--- src/rtl/mp_add_seq_if.sv ---
// mp_add_seq_if: operand stream, external adder and result stream signals of the sequencer
interface mp_add_seq_if;
  logic        in_valid, in_ready, in_first, in_last, in_sub;
  logic [15:0] in_a, in_b;
  logic [15:0] add_a, add_b, add_s;
  logic        add_cin, add_cout;
  logic        out_valid, out_ready, out_last, out_cout, out_ovf, out_err;
  logic [15:0] out_sum;
  modport master (
    input  in_valid, in_a, in_b, in_first, in_last, in_sub, add_s, add_cout, out_ready,
    output in_ready, add_a, add_b, add_cin, out_valid, out_sum, out_last, out_cout, out_ovf, out_err
  );
  modport slave (
    output in_valid, in_a, in_b, in_first, in_last, in_sub, add_s, add_cout, out_ready,
    input  in_ready, add_a, add_b, add_cin, out_valid, out_sum, out_last, out_cout, out_ovf, out_err
  );
endinterface

--- src/rtl/mp_add_seq.sv ---
// mp_add_seq: multi-precision add/subtract sequencer chaining carries through an external 16-bit adder
module mp_add_seq #(
  parameter int MAX_WORDS = 8
) (
  input logic         clk,
  input logic         rst,
  mp_add_seq_if.master bus
);
  localparam int CW = $clog2(MAX_WORDS + 1);
  typedef enum logic {IDLE, MID} state_t;
  state_t        state;
  logic [CW-1:0] cnt, ncnt;
  logic [15:0]   s1_a, s1_b;
  logic          s1_valid, s1_sub, s1_first, s1_last, s1_err, op_sub, carry_r;
  logic          s2_free, acc, move, w_first, w_lim, w_last, w_err;
  assign s2_free      = !bus.out_valid || bus.out_ready;
  assign bus.in_ready = !rst && (!s1_valid || s2_free);
  assign acc          = bus.in_valid && bus.in_ready;
  assign move         = s1_valid && s2_free;
  assign bus.add_a    = s1_a;
  assign bus.add_b    = s1_sub ? ~s1_b : s1_b;
  assign bus.add_cin  = s1_first ? s1_sub : carry_r;
  // A word starts a new operand in IDLE or when in_first forces a restart mid-operand
  always_comb begin
    w_first = (state == IDLE) || bus.in_first;
    ncnt    = w_first ? CW'(1) : cnt + CW'(1);
    w_lim   = !w_first && (ncnt == CW'(MAX_WORDS));
    w_last  = bus.in_last || w_lim;
    w_err   = ((state == IDLE) ^ bus.in_first) || (w_lim && !bus.in_last);
  end
  always_ff @(posedge clk) begin
    if (rst) begin
      state         <= IDLE;
      cnt           <= '0;
      op_sub        <= 1'b0;
      carry_r       <= 1'b0;
      s1_valid      <= 1'b0;
      s1_a          <= '0;
      s1_b          <= '0;
      s1_sub        <= 1'b0;
      s1_first      <= 1'b0;
      s1_last       <= 1'b0;
      s1_err        <= 1'b0;
      bus.out_valid <= 1'b0;
      bus.out_sum   <= '0;
      bus.out_last  <= 1'b0;
      bus.out_cout  <= 1'b0;
      bus.out_ovf   <= 1'b0;
      bus.out_err   <= 1'b0;
    end else begin
      if (acc) begin
        state    <= w_last ? IDLE : MID;
        cnt      <= ncnt;
        op_sub   <= w_first ? bus.in_sub : op_sub;
        s1_a     <= bus.in_a;
        s1_b     <= bus.in_b;
        s1_sub   <= w_first ? bus.in_sub : op_sub;
        s1_first <= w_first;
        s1_last  <= w_last;
        s1_err   <= w_err;
      end
      s1_valid <= acc || (s1_valid && !move);
      if (move) begin
        carry_r      <= !s1_last && bus.add_cout;
        bus.out_sum  <= bus.add_s;
        bus.out_cout <= bus.add_cout;
        bus.out_ovf  <= s1_last && (bus.add_a[15] == bus.add_b[15]) && (bus.add_s[15] != bus.add_a[15]);
        bus.out_last <= s1_last;
        bus.out_err  <= s1_err;
      end
      bus.out_valid <= move || (bus.out_valid && !bus.out_ready);
    end
  end
endmodule

--- src/flat_wrapper.sv ---
// flat-port wrapper written by rule: the top's interface ports become plain ports
module mp_add_seq_flat 
#(
  parameter int MAX_WORDS = 8
)
  (clk, rst, bus_in_valid, bus_in_a, bus_in_b, bus_in_first, bus_in_last, bus_in_sub, bus_add_s, bus_add_cout, bus_out_ready, bus_in_ready, bus_add_a, bus_add_b, bus_add_cin, bus_out_valid, bus_out_sum, bus_out_last, bus_out_cout, bus_out_ovf, bus_out_err);
  mp_add_seq_if bus_i ();
  input logic clk;
  input logic rst;
  input wire logic [$bits(bus_i.in_valid)-1:0] bus_in_valid;
  input wire logic [$bits(bus_i.in_a)-1:0] bus_in_a;
  input wire logic [$bits(bus_i.in_b)-1:0] bus_in_b;
  input wire logic [$bits(bus_i.in_first)-1:0] bus_in_first;
  input wire logic [$bits(bus_i.in_last)-1:0] bus_in_last;
  input wire logic [$bits(bus_i.in_sub)-1:0] bus_in_sub;
  input wire logic [$bits(bus_i.add_s)-1:0] bus_add_s;
  input wire logic [$bits(bus_i.add_cout)-1:0] bus_add_cout;
  input wire logic [$bits(bus_i.out_ready)-1:0] bus_out_ready;
  output wire logic [$bits(bus_i.in_ready)-1:0] bus_in_ready;
  output wire logic [$bits(bus_i.add_a)-1:0] bus_add_a;
  output wire logic [$bits(bus_i.add_b)-1:0] bus_add_b;
  output wire logic [$bits(bus_i.add_cin)-1:0] bus_add_cin;
  output wire logic [$bits(bus_i.out_valid)-1:0] bus_out_valid;
  output wire logic [$bits(bus_i.out_sum)-1:0] bus_out_sum;
  output wire logic [$bits(bus_i.out_last)-1:0] bus_out_last;
  output wire logic [$bits(bus_i.out_cout)-1:0] bus_out_cout;
  output wire logic [$bits(bus_i.out_ovf)-1:0] bus_out_ovf;
  output wire logic [$bits(bus_i.out_err)-1:0] bus_out_err;
  assign bus_i.in_valid = bus_in_valid;
  assign bus_i.in_a = bus_in_a;
  assign bus_i.in_b = bus_in_b;
  assign bus_i.in_first = bus_in_first;
  assign bus_i.in_last = bus_in_last;
  assign bus_i.in_sub = bus_in_sub;
  assign bus_i.add_s = bus_add_s;
  assign bus_i.add_cout = bus_add_cout;
  assign bus_i.out_ready = bus_out_ready;
  assign bus_in_ready = bus_i.in_ready;
  assign bus_add_a = bus_i.add_a;
  assign bus_add_b = bus_i.add_b;
  assign bus_add_cin = bus_i.add_cin;
  assign bus_out_valid = bus_i.out_valid;
  assign bus_out_sum = bus_i.out_sum;
  assign bus_out_last = bus_i.out_last;
  assign bus_out_cout = bus_i.out_cout;
  assign bus_out_ovf = bus_i.out_ovf;
  assign bus_out_err = bus_i.out_err;
  mp_add_seq #(.MAX_WORDS(MAX_WORDS)) u_core (.clk(clk), .rst(rst), .bus(bus_i));
endmodule
--- config.mk ---
export PLATFORM = ihp-sg13g2
export DESIGN_NAME = mp_add_seq_flat
export DESIGN_NICKNAME = d
export VERILOG_FILES = /design/src/rtl/mp_add_seq_if.sv /design/src/rtl/mp_add_seq.sv /design/src/flat_wrapper.sv
export SDC_FILE = /design/constraint.sdc
export NUM_CORES = 1
export LEC_CHECK = 0
export ABC_AREA = 1
export ABC_CLOCK_PERIOD_IN_PS = 1200
export BUFFER_PORTS_ARGS = -buffer_cell sg13g2_buf_1
export CORE_ASPECT_RATIO = 0.5
export CORE_MARGIN = 22
export CORE_UTILIZATION = 45
export DETAILED_ROUTE_END_ITERATION = 12
export PLACE_DENSITY = 0.84
export SYNTH_ARGS = -nofsm -noshare
export SYNTH_HDL_FRONTEND = slang
export SYNTH_SLANG_ARGS = --single-unit
--- constraint.sdc ---
create_clock -name clk -period 1.2 [get_ports clk]
set_input_delay 0.24 -clock clk [delete_from_list [all_inputs] [get_ports clk]]
set_output_delay 0.24 -clock clk [all_outputs]
set_load 0.05 [all_outputs]
* Word level (Yosys, flattened, before mapping)
Index checks and enable logic that the tools add are counted.
** Storage, ports and cells
- Flip-flop bits (word level) :: 64
- Bits in latches :: 0
- Memory bits (writable) :: 0
- Bits in read-only memories :: 0
- Input bits :: 56
- Output and inout bits :: 55
- Word-level logic and storage cells :: 53
- Memories kept :: 0
** Operators by class
- $add $sub $neg :: 1
- Multipliers :: 0
- Divide/modulo/power cells :: 0
- Magnitude comparators :: 0
- Equality and inequality tests :: 3
- Shift-type cells :: 0
- Multiplexer cells :: 4
- Bitwise logic cells :: 3
- Reduce and logical (&&, ||, !) cells :: 26
** Operators by type and width (count)
- 16-bit two-way mux :: 1
- 16-bit NOT :: 1
- 1-bit logical AND :: 10
- 1-bit logical NOT :: 8
- 1-bit logical OR :: 7
- 4-bit by 1-bit adder with 4-bit output (second input constant) :: 1
- 4-bit equality test (second input constant) :: 1
- 4-bit two-way mux :: 1
- 1-bit two-way mux :: 2
- 2-bit AND reduction :: 1
- 1-bit equality test :: 1
- 1-bit inequality test :: 1
- 1-bit NOT :: 1
- 1-bit bitwise XOR :: 1

* Depth between registers and ports, before layout
Gate-level depths: netlist of the first run.
- Depth after elaboration :: 7
- Depth in mapped cells :: 8

* Least setup slack after synthesis of the first run
Ideal clock, no wire load.
- Path kind :: register to output
- From :: reg u_core.s1_sub
- To :: out bus_add_b[12]
- Data arrival time :: 0.844 ns
- Data required time :: 0.960 ns
- Slack :: 0.116 ns
- Cell stages (with the launch flop) :: 4
- Buffers on the path :: 2
- Cells stage by stage :: dfrbpq_1 > buf_2 > buf_2 > xor2_1
** Between the ends
- Longest elaborated chain between the ends :: 1
** Ends and longest elaborated chain
- start, declared :: line mp_add_seq.sv:14 : logic s1_valid, s1_sub, s1_first, s1_last, s1_err, op_sub, carry_r;
- start signal, assigned :: line mp_add_seq.sv:57 : s1_sub <= w_first ? bus.in_sub : op_sub;
- 16-bit two-way mux :: line mp_add_seq.sv:21 : assign bus.add_b = s1_sub ? ~s1_b : s1_b;
- end, declared :: line flat_wrapper.sv:21 : output wire logic [$bits(bus_i.add_b)-1:0] bus_add_b;
No other way between the ends.

* Worst setup path in the final report of the first run
Ends and elaborated chain as after synthesis.

==> results.yml, run 1 <==
die:
  pin_count: 111
  core_area_um2: 11800
  die_area_um2: 24600
  die_y_um: 122
  rows: 20
  initial_utilization_pct: 46.7
  die_w_um: 201
  taps: 0
synthesis:
  yosys.cell_types.count: 23
  postSynthCellCount: 329
  yosysSeqAreaShare_pct: 56.7
  ys_seq_elements: 64
  syn_area_per_cell_um2: 16.8
  ys_warn_count: 1
  synth_area_leaders: "dfrbpq_1 57%, o21ai_1 8.5%, nand3_1 5.9%"
  synth.largest_area_cell: "dfrbpq_1"
  netlist_area_um2: 5530
  synth_top_area_share_pct: 56.7
sta:
  clock_skew_ns: 0.00241
  fin_crit_sh_pct: 95.6
  rsz0062_at_grt: "yes"
  fmax_mhz: 872
  slew_headroom_pct: 90.0
  drv_fanout: 1
  finalHoldViolCount: 0
  setup_viol: 0
  setup_slack_ns: 0.0529
  maxSlewViolCount: 0
  worstMarginPinSlew_ns: 0.252
  fin_crit_ns: 1.15
global_route:
  grt_use_total_pct: 6.63
  grt_pass1_vias: 2724
  grt_max_degree: 17
  grt_pass1_wl_um: 17900
  grt.overflow.total: 0
  antenna_found_initial: 0
placement:
  dp_hpwl_um: 9410
  dp.cells: 520
  numPortBuffers: 110
  place.gp.congestion: 0.518
  dp_slack_ns: 0.0463
finish:
  drive_gt1_share_pct: 8.70
  finalNetCount: 598
  antennaDiodeCount: 0
  final_cell_mix: "126 x buf_1, 64 x tiehi, 63 x dfrbpq_1, 59 x inv_1, 52 x o21ai_1"
  syn_to_final_growth_pct: 41.3
  instances_no_fill: 540
  multiInputGateArea_um2: 1690
  fillerInstances: 587
  ff_latch_area_um2: 3140
  layout_commonest_cell: "buf_1"
worst_setup_path:
  cp_cell_sequence: "buf_1, xor2_1, buf_8"
  crit_path_max_fanout: 7
  crit_arrival_ns: 0.91
  worstPathRequired_ns: 0.96
  start_kind: "register"
  path_delay_family: "flip-flops"
  slowest_stage: "dfrbpq_2"
  critPathKind: "reg -> out"
  setup.worst_path.end_class: "output port"
  cpPeakStageDelay_ns: 0.24
  cp_num_buf_inv: 2
cts:
  clkSlewWorstSetupHoldPaths_ns: 0.03
  cts_made_buffers: 17
  cts_sinks: 64
  cts-root-buf: "buf_8"
  insertion_delay_ns: 0.29
  cts_tree: "done"
  clk_path_buf_depth: 2
  htree_levels: 4
drt:
  routed_wl_um: 11500
  num_vias: 2552
  vias_per_cell: 4.73
  wire_per_inst_um: 21.2
  final_antenna_net_count: 0
  firstDrtPassIters: 4
  drtIter0Drc: 119
  route.detailed.drc: 0
power_and_ir_drop:
  p_leak_nw: 308
  peakVddDrop_mv: 12.5
  finalPower_w: 0.00654
  p_per_area_nw_per_um2: 837
min_path:
  hold_class: "in -> reg"
outcome:
  status: "finished, violations left"
  violations: "max-fanout violations"
run:
  drv_cap: 0
[metrics by stage]
| step | cell area (um^2) | hold slack [ns] | utilization (%) | TNS (ns) |
|---|---|---|---|---|
| floorplan | 5980 | 0.260 | - | 0 |
| global placement | 7030 | 0.272 | 59.4 | 0 |
| detailed placement | 7030 | 0.273 | 59.4 | 0 |
| CTS | 7810 | 0.0971 | 66.0 | 0 |
| global route | 7810 | 0.105 | 66.0 | -0.00863 |
| finish | 7810 | 0.118 | 66.0 | 0 |
[flip-flops by register name (all words and copies together), names as in the netlist]
register              cells
u_core.s1_sub             1
u_core.s1_valid           1
u_core.s1_first           1
u_core.bus.out_cout       1
u_core.bus.out_valid      1
u_core.cnt                4
u_core.bus.out_last       1
u_core.carry_r            1
u_core.s1_last            1
u_core.state              1
u_core.s1_err             1
u_core.bus.add_a         16
u_core.bus.out_err        1
u_core.bus.out_ovf        1
u_core.bus.out_sum       16
u_core.s1_b              16
[cell usage after synthesis (all sizes together)]
cell     n
xnor2    2
nand4    1
a22oi    1
nand3   36
nor2    12
inv     61
nand2   23
dfrbpq  64
and2     1
buf     21
nand2b   3
nor2b    4
tiehi    1
a21oi   30
xor2    15
o21ai   52
nor3     2
[final timing paths]
| kind | start | to | slack (ns) | depth (start not counted) |
|---|---|---|---|---|
| setup / recovery | u_core.s1_sub | bus_add_b[12] | 0.05 | 3 |
| hold / removal | bus_in_a[8] | u_core.bus.add_a[8] | 0.12 | 3 |
| setup reg to reg | u_core.bus.out_valid | u_core.bus.out_sum[9] | 0.18 | 6 |
| hold reg to reg | u_core.cnt[2] | u_core.cnt[2] | 0.28 | 2 |
[area by class of cell]
class,instances,share of cell area [%]
sequential,64,40.2
inverter,61,4.34
tie,64,5.95
multi-input combinational,182,21.6
timing repair buffer,152,18.3
clock buffer,17,9.59
[tightest hold or removal path, cell delays in order]
cell and delay, ns:
buf_1 0.05, inv_1 0.03, o21ai_1 0.05
[routing by layer]
metal | share of wire [%] | global-route usage, % | wire (um)
Metal3 | 38 | 9.25 | 4410
Metal4 | 2.3 | 0.230 | 266
Metal2 | 59 | 18.4 | 6780
Metal5 | 0 | 0 | 0
[kinds of logic after synthesis]
logic type	after synthesis	synth area share, %
XOR/XNOR	17	4.46
other	1	0.131
AO/OA/AOI/OAI	83	13.7
AND/OR/NAND/NOR	82	12.3
buffers and inverters	82	12.7
flip-flops	64	56.7
[report_power, final]
part	internal, W	switching (W)
Sequential	0.00304	0.0000467
Clock	0.00199	0.000711
Combinational	0.000279	0.000473
[repair_timing]
item / CTS / global route
hold buffers: 0 / 0
gates resized for setup: 3 / 1
endpoints found under the setup margin: 16 / 4
pin swaps: 0 / 0
setup buffers: 3 / 0
No activity file was read; power rests on OpenSTA's default activity.
==> run 2: changes to the inputs <==
--- a/config.mk
+++ b/config.mk
@@ -5,7 +5,7 @@
 export SDC_FILE = /design/constraint.sdc
 export NUM_CORES = 1
 export LEC_CHECK = 0
-export ABC_AREA = 1
+export ABC_AREA = 0
 export ABC_CLOCK_PERIOD_IN_PS = 1200
 export BUFFER_PORTS_ARGS = -buffer_cell sg13g2_buf_1
 export CORE_ASPECT_RATIO = 0.5
==> results.yml, run 2 <==
worst_setup_path:
  cp_cell_sequence: "buf_8, xor2_1, buf_8"
  setup.worst_path.end_class: "output port"
  crit_arrival_ns: 0.89
  worstPathRequired_ns: 0.96
  cpPeakStageDelay_ns: 0.23
  start_kind: "register"
  slowest_stage: "dfrbpq_2"
  crit_path_max_fanout: 8
  r2r_cells: 8
  critPathKind: "reg -> out"
  crit_top_cell: "buf_8"
drt:
  wire_per_inst_um: 22.6
  final_antenna_net_count: 0
  route.detailed.drc: 0
  drtIter0Drc: 163
  firstDrtPassIters: 4
  num_vias: 2486
  vias_per_cell: 4.80
  routed_wl_um: 11700
finish:
  final_cell_mix: "114 x buf_1, 75 x nand2_1, 64 x tiehi, 63 x dfrbpq_1, 38 x nand2b_1"
  multiInputGateArea_um2: 2020
  layout_commonest_cell: "buf_1"
  fin_util_pct: 65.4
  fillerInstances: 583
  syn_to_final_growth_pct: 40.0
  finalNetCount: 576
  drive_gt1_share_pct: 9.65
  ff_latch_area_um2: 3140
  antennaDiodeCount: 0
  instances_no_fill: 518
  fin_area_um2: 7740
power_and_ir_drop:
  p_clk_share_pct: 41.9
  p_per_area_nw_per_um2: 839
  p_comb_share_pct: 10.6
  p_leak_nw: 314
  peakVddDrop_mv: 21.6
  pwr-share-seq_pct: 47.5
  power.internal_w: 0.00528
  swShare_pct: 18.6
  p_switching_w: 0.00121
  finalPower_w: 0.00649
min_path:
  worstHoldPathCells: 3
  hold_class: "in -> reg"
die:
  core_area_um2: 11800
  initial_utilization_pct: 46.7
  die_w_um: 201
  die_area_um2: 24600
  die_y_um: 122
  rows: 20
  taps: 0
  pin_count: 111
sta:
  maxSlewViolCount: 0
  fin_crit_ns: 1.13
  slew_headroom_pct: 90.2
  fin_crit_sh_pct: 94.3
  clock_skew_ns: 0.00604
  setup_viol: 0
  setup-tns-final_ns: 0
  drv_fanout: 1
  rsz0062_at_grt: "no"
  worstMarginPinSlew_ns: 0.246
  finalHoldViolCount: 0
  fmax_mhz: 883
cts:
  cts_made_buffers: 17
  cts_hold_buf: 0
  cts-root-buf: "buf_8"
  clkSlewWorstSetupHoldPaths_ns: 0.03
  clk_path_buf_depth: 2
  insertion_delay_ns: 0.29
  cts_sinks: 64
  htree_levels: 4
  cts_tree: "done"
outcome:
  status: "finished, violations left"
  violations: "max-fanout violations"
synthesis:
  ys.flop_type: "dfrbpq_1"
  postSynthCellCount: 314
  ys_warn_count: 1
  yosysSeqAreaShare_pct: 56.7
  synth_area_leaders: "dfrbpq_1 57%, nand2_1 9.8%, nand2b_1 6.2%"
  netlist_area_um2: 5530
  synth.largest_area_cell: "dfrbpq_1"
  ys_seq_elements: 64
  yosysMostFrequentCell: "nand2_1"
  yosys-top-cells-count: "75 x nand2_1, 64 x dfrbpq_1, 38 x nand2b_1"
  syn_area_per_cell_um2: 17.6
  synth_top_area_share_pct: 56.7
  yosys.cell_types.count: 23
global_route:
  grt_pass1_vias: 2542
  grt_max_degree: 17
  grt_use_total_pct: 6.57
  grt.overflow.total: 0
  grt_pass1_wl_um: 17500
  antenna_found_initial: 0
placement:
  placed_area_um2: 6870
  numPortBuffers: 110
  dp.cells: 500
  place.gp.congestion: 0.520
  dp_hpwl_um: 9310
run:
  drv_cap: 0
run 2: cell types whose count changed in the layout (fill, tap and decap cells not counted), sizes merged, moves of 2 or more:
cell    before  now
inv         61    4
nand2       23   75
nand2b       3   38
nand3       36    3
o21ai       52   37
nor2        12    3
buf        169  163
nand3b       0    4
and2         1    4
a21oi       30   28
mux2         0    2
or4          0    2
xnor2        2    0
run 2: final timing paths:
| kind | startpoint | slack, ns | to |
|---|---|---|---|
| setup / recovery | u_core.s1_sub | 0.07 | bus_add_b[8] |
| setup reg to reg | u_core.s1_valid | 0.11 | u_core.bus.add_a[7] |
| hold reg to reg | u_core.bus.out_sum[10] | 0.29 | u_core.bus.out_sum[10] |
| hold / removal | bus_in_b[5] | 0.11 | u_core.s1_b[5] |
run 2: cell families after synthesis:
logic type | after synthesis | synth area share (%)
AO/OA/AOI/OAI | 67 | 11.1
XOR/XNOR | 16 | 4.20
buffers and inverters | 26 | 6.63
flip-flops | 64 | 56.7
multiplexers | 2 | 0.657
other | 1 | 0.131
AND/OR/NAND/NOR | 138 | 20.6
run 2: worst max-delay path, delay by kind of cell (launching register included):
| family | cells | cell delay [ns] |
|---|---|---|
| buf+inv | 2 | 0.23 |
| flops | 1 | 0.23 |
| xor+xnor | 1 | 0.15 |
run 2: cell type report:
type | count | area share [%]
Timing Repair Buffer | 146 | 17.4
Inverter | 4 | 0.281
Clock buffer | 17 | 9.68
Tie cell | 64 | 6.00
Sequential cell | 64 | 40.5
Multi-Input combinational cell | 223 | 26.1
run 2: layer usage:
layer	part of all wire, %	wire, um	vias up	global-route usage [%]
Metal5	0	0	-	0
Metal4	1.8	217	0	0
Metal3	36	4210	34	8.65
Metal2	62	7310	1028	19.1
Metal1	-	-	1424	-
run 2: timing repair:
action,4_1_cts,5_1_grt
hold endpoints to repair,0,0
pin swaps,1,0
setup endpoints to repair,23,21
setup buffers,1,0
resized for setup,18,10
run 2: power groups by stage:
| stage | Sequential [W] | Clock (W) | Combinational (W) |
|---|---|---|---|
| floorplan | 0.00321 | 0 | 0.000343 |
| global placement | 0.00311 | 0 | 0.000642 |
| detailed placement | 0.00311 | 0 | 0.000653 |
| CTS | 0.00309 | 0.00277 | 0.000677 |
| global route | 0.00310 | 0.00285 | 0.000736 |
| finish | 0.00309 | 0.00272 | 0.000686 |
run 2: through the flow:
step                hold WS, ns  worst slack (ns)
floorplan                 0.273            0.0181
global placement          0.282             0.109
detailed placement        0.289            -0.101
CTS                      0.0906            0.0122
global route             0.0903           0.00174
finish                    0.106            0.0679
==> run 3: changes to the inputs <==
--- a/config.mk
+++ b/config.mk
@@ -11,6 +11,7 @@
 export CORE_ASPECT_RATIO = 0.5
 export CORE_MARGIN = 22
 export CORE_UTILIZATION = 45
+export CTS_CLUSTER_DIAMETER = 60
 export DETAILED_ROUTE_END_ITERATION = 12
 export PLACE_DENSITY = 0.84
 export SYNTH_ARGS = -nofsm -noshare
==> constraint.sdc (replaced) <==
create_clock -name clk -period 1.2 [get_ports clk]
set_input_delay 0.18 -clock clk [delete_from_list [all_inputs] [get_ports clk]]
set_output_delay 0.18 -clock clk [all_outputs]
set_load 0.05 [all_outputs]
==> results.yml, run 3 (synthesis gave the netlist of run 2 again) <==
outcome:
  status: "finished, violations left"
  violations: "max-fanout violations"
global_route:
  grt.overflow.total: 0
  grt_max_degree: 17
  grt_pass1_vias: 2647
  grt_use_total_pct: 6.81
  antenna_found_initial: 0
  grt_pass1_wl_um: 18100
die:
  rows: 20
  core_area_um2: 11800
  taps: 0
  pin_count: 111
  die_w_um: 201
  die_area_um2: 24600
  initial_utilization_pct: 46.7
  die_y_um: 122
finish:
  fillerInstances: 589
  fin_util_pct: 64.6
  final_cell_mix: "118 x buf_1, 75 x nand2_1, 64 x tiehi, 63 x dfrbpq_1, 38 x nand2b_1"
  antennaDiodeCount: 0
  syn_to_final_growth_pct: 38.3
  multiInputGateArea_um2: 2020
  ff_latch_area_um2: 3140
  drive_gt1_share_pct: 8.17
  instances_no_fill: 514
  layout_commonest_cell: "buf_1"
  finalNetCount: 572
sta:
  worstMarginPinSlew_ns: 0.239
  setup_viol: 0
  clock_skew_ns: 0.00645
  setup_slack_ns: 0.0928
  maxSlewViolCount: 0
  finalHoldViolCount: 0
  rsz0062_at_grt: "no"
  fin_crit_ns: 1.11
  setup-tns-final_ns: 0
  fin_crit_sh_pct: 92.3
  whs_ns: 0.0465
  fmax_mhz: 903
  drv_fanout: 1
  slew_headroom_pct: 90.5
placement:
  dp.cells: 497
  place.gp.congestion: 0.515
  dp_slack_ns: 0.0908
  numPortBuffers: 110
  dp_hpwl_um: 9800
min_path:
  hold_class: "in -> reg"
  min_from: "bus_in_a[10]"
  worstHoldPathCells: 3
  hold_end: "u_core.bus.add_a[10]"
cts:
  insertion_delay_ns: 0.29
  cts-root-buf: "buf_8"
  clkSlewWorstSetupHoldPaths_ns: 0.03
  cts_tree: "done"
  cts_made_buffers: 17
  htree_levels: 4
  clk_path_buf_depth: 2
  cts_sinks: 64
worst_setup_path:
  start_kind: "register"
  r2r_end: "u_core.s1_b[10]"
  crit_arrival_ns: 0.93
  slowest_stage: "dfrbpq_2"
  critPathKind: "reg -> out"
  worstPathRequired_ns: 1.02
  worstReg2RegStart: "u_core.bus.out_valid"
  setup.worst_path.end_class: "output port"
  r2r_slack_ns: 0.18
  cp_cell_sequence: "buf_4, xor2_1, buf_2"
  crit_path_max_fanout: 7
  cpPeakStageDelay_ns: 0.22
  r2r_cells: 6
drt:
  route.detailed.drc: 0
  num_vias: 2562
  final_antenna_net_count: 0
  drtIter0Drc: 121
  wire_per_inst_um: 23.2
  vias_per_cell: 4.98
  firstDrtPassIters: 4
  routed_wl_um: 11900
power_and_ir_drop:
  p_per_area_nw_per_um2: 847
  p_leak_nw: 314
  peakVddDrop_mv: 10.3
run:
  drv_cap: 0
[run 3: changes by cell type in the layout (fill, tap and decap cells not counted), sizes merged]
cell / previous run / this run
buf: 163 / 159
[run 3: layout make-up]
| class | instances | share of cell area (%) |
|---|---|---|
| tie | 64 | 6.08 |
| inverter | 4 | 0.285 |
| multi-input combinational | 223 | 26.4 |
| clock buffer | 17 | 9.80 |
| sequential | 64 | 41.0 |
| timing repair buffer | 142 | 16.4 |
[run 3: how the worst max path moves through the flow]
stage | from | end | slack (ns) | cells past startpoint
3_5_place_dp | bus_in_valid | u_core.s1_b[10] | 0.09 | 7
6_report | u_core.s1_sub | bus_add_b[2] | 0.09 | 3
3_3_place_gp | bus_in_valid | u_core.s1_b[11] | 0.17 | 7
5_1_grt | u_core.s1_sub | bus_add_b[2] | 0.007 | 3
2_1_floorplan | u_core.s1_sub | u_core.bus.out_ovf | 0.07 | 5
4_1_cts | u_core.s1_sub | bus_add_b[13] | -0.01 | 3
[run 3: per-layer routing]
layer	up-vias	routed length, um	GRT usage, %
Metal5	-	0	0
Metal4	0	250	0.0957
Metal3	44	4250	9.09
Metal2	1106	7420	19.5
Metal1	1412	-	-
[run 3: report_power, final]
part	total, W	switching (W)	internal (W)
Clock	0.00272	0.000732	0.00199
Sequential	0.00309	0.0000499	0.00304
Combinational	0.000665	0.000427	0.000238
Total	0.00647	0.00121	0.00527
[run 3: critical path, delay by kind of cell (launching register included)]
kind,cells,cell delay (ns)
flops,1,0.22
xor+xnor,1,0.11
buf+inv,2,0.30
[run 3: stage by stage]
step / power, W / cell area [um^2]
after floorplan: 0.00355 / 5980
after global placement: 0.00375 / 6860
after detailed placement: 0.00377 / 6860
after CTS: 0.00652 / 7630
after global routing: 0.00667 / 7640
final: 0.00647 / 7640
[run 3: timing repair]
action | CTS | global route
pin swaps | 0 | 0
hold buffers | 0 | 0
setup endpoints to repair | 15 | 16
setup buffers | 0 | 0
endpoints found under the hold margin | 0 | 0
resized for setup | 9 | 3
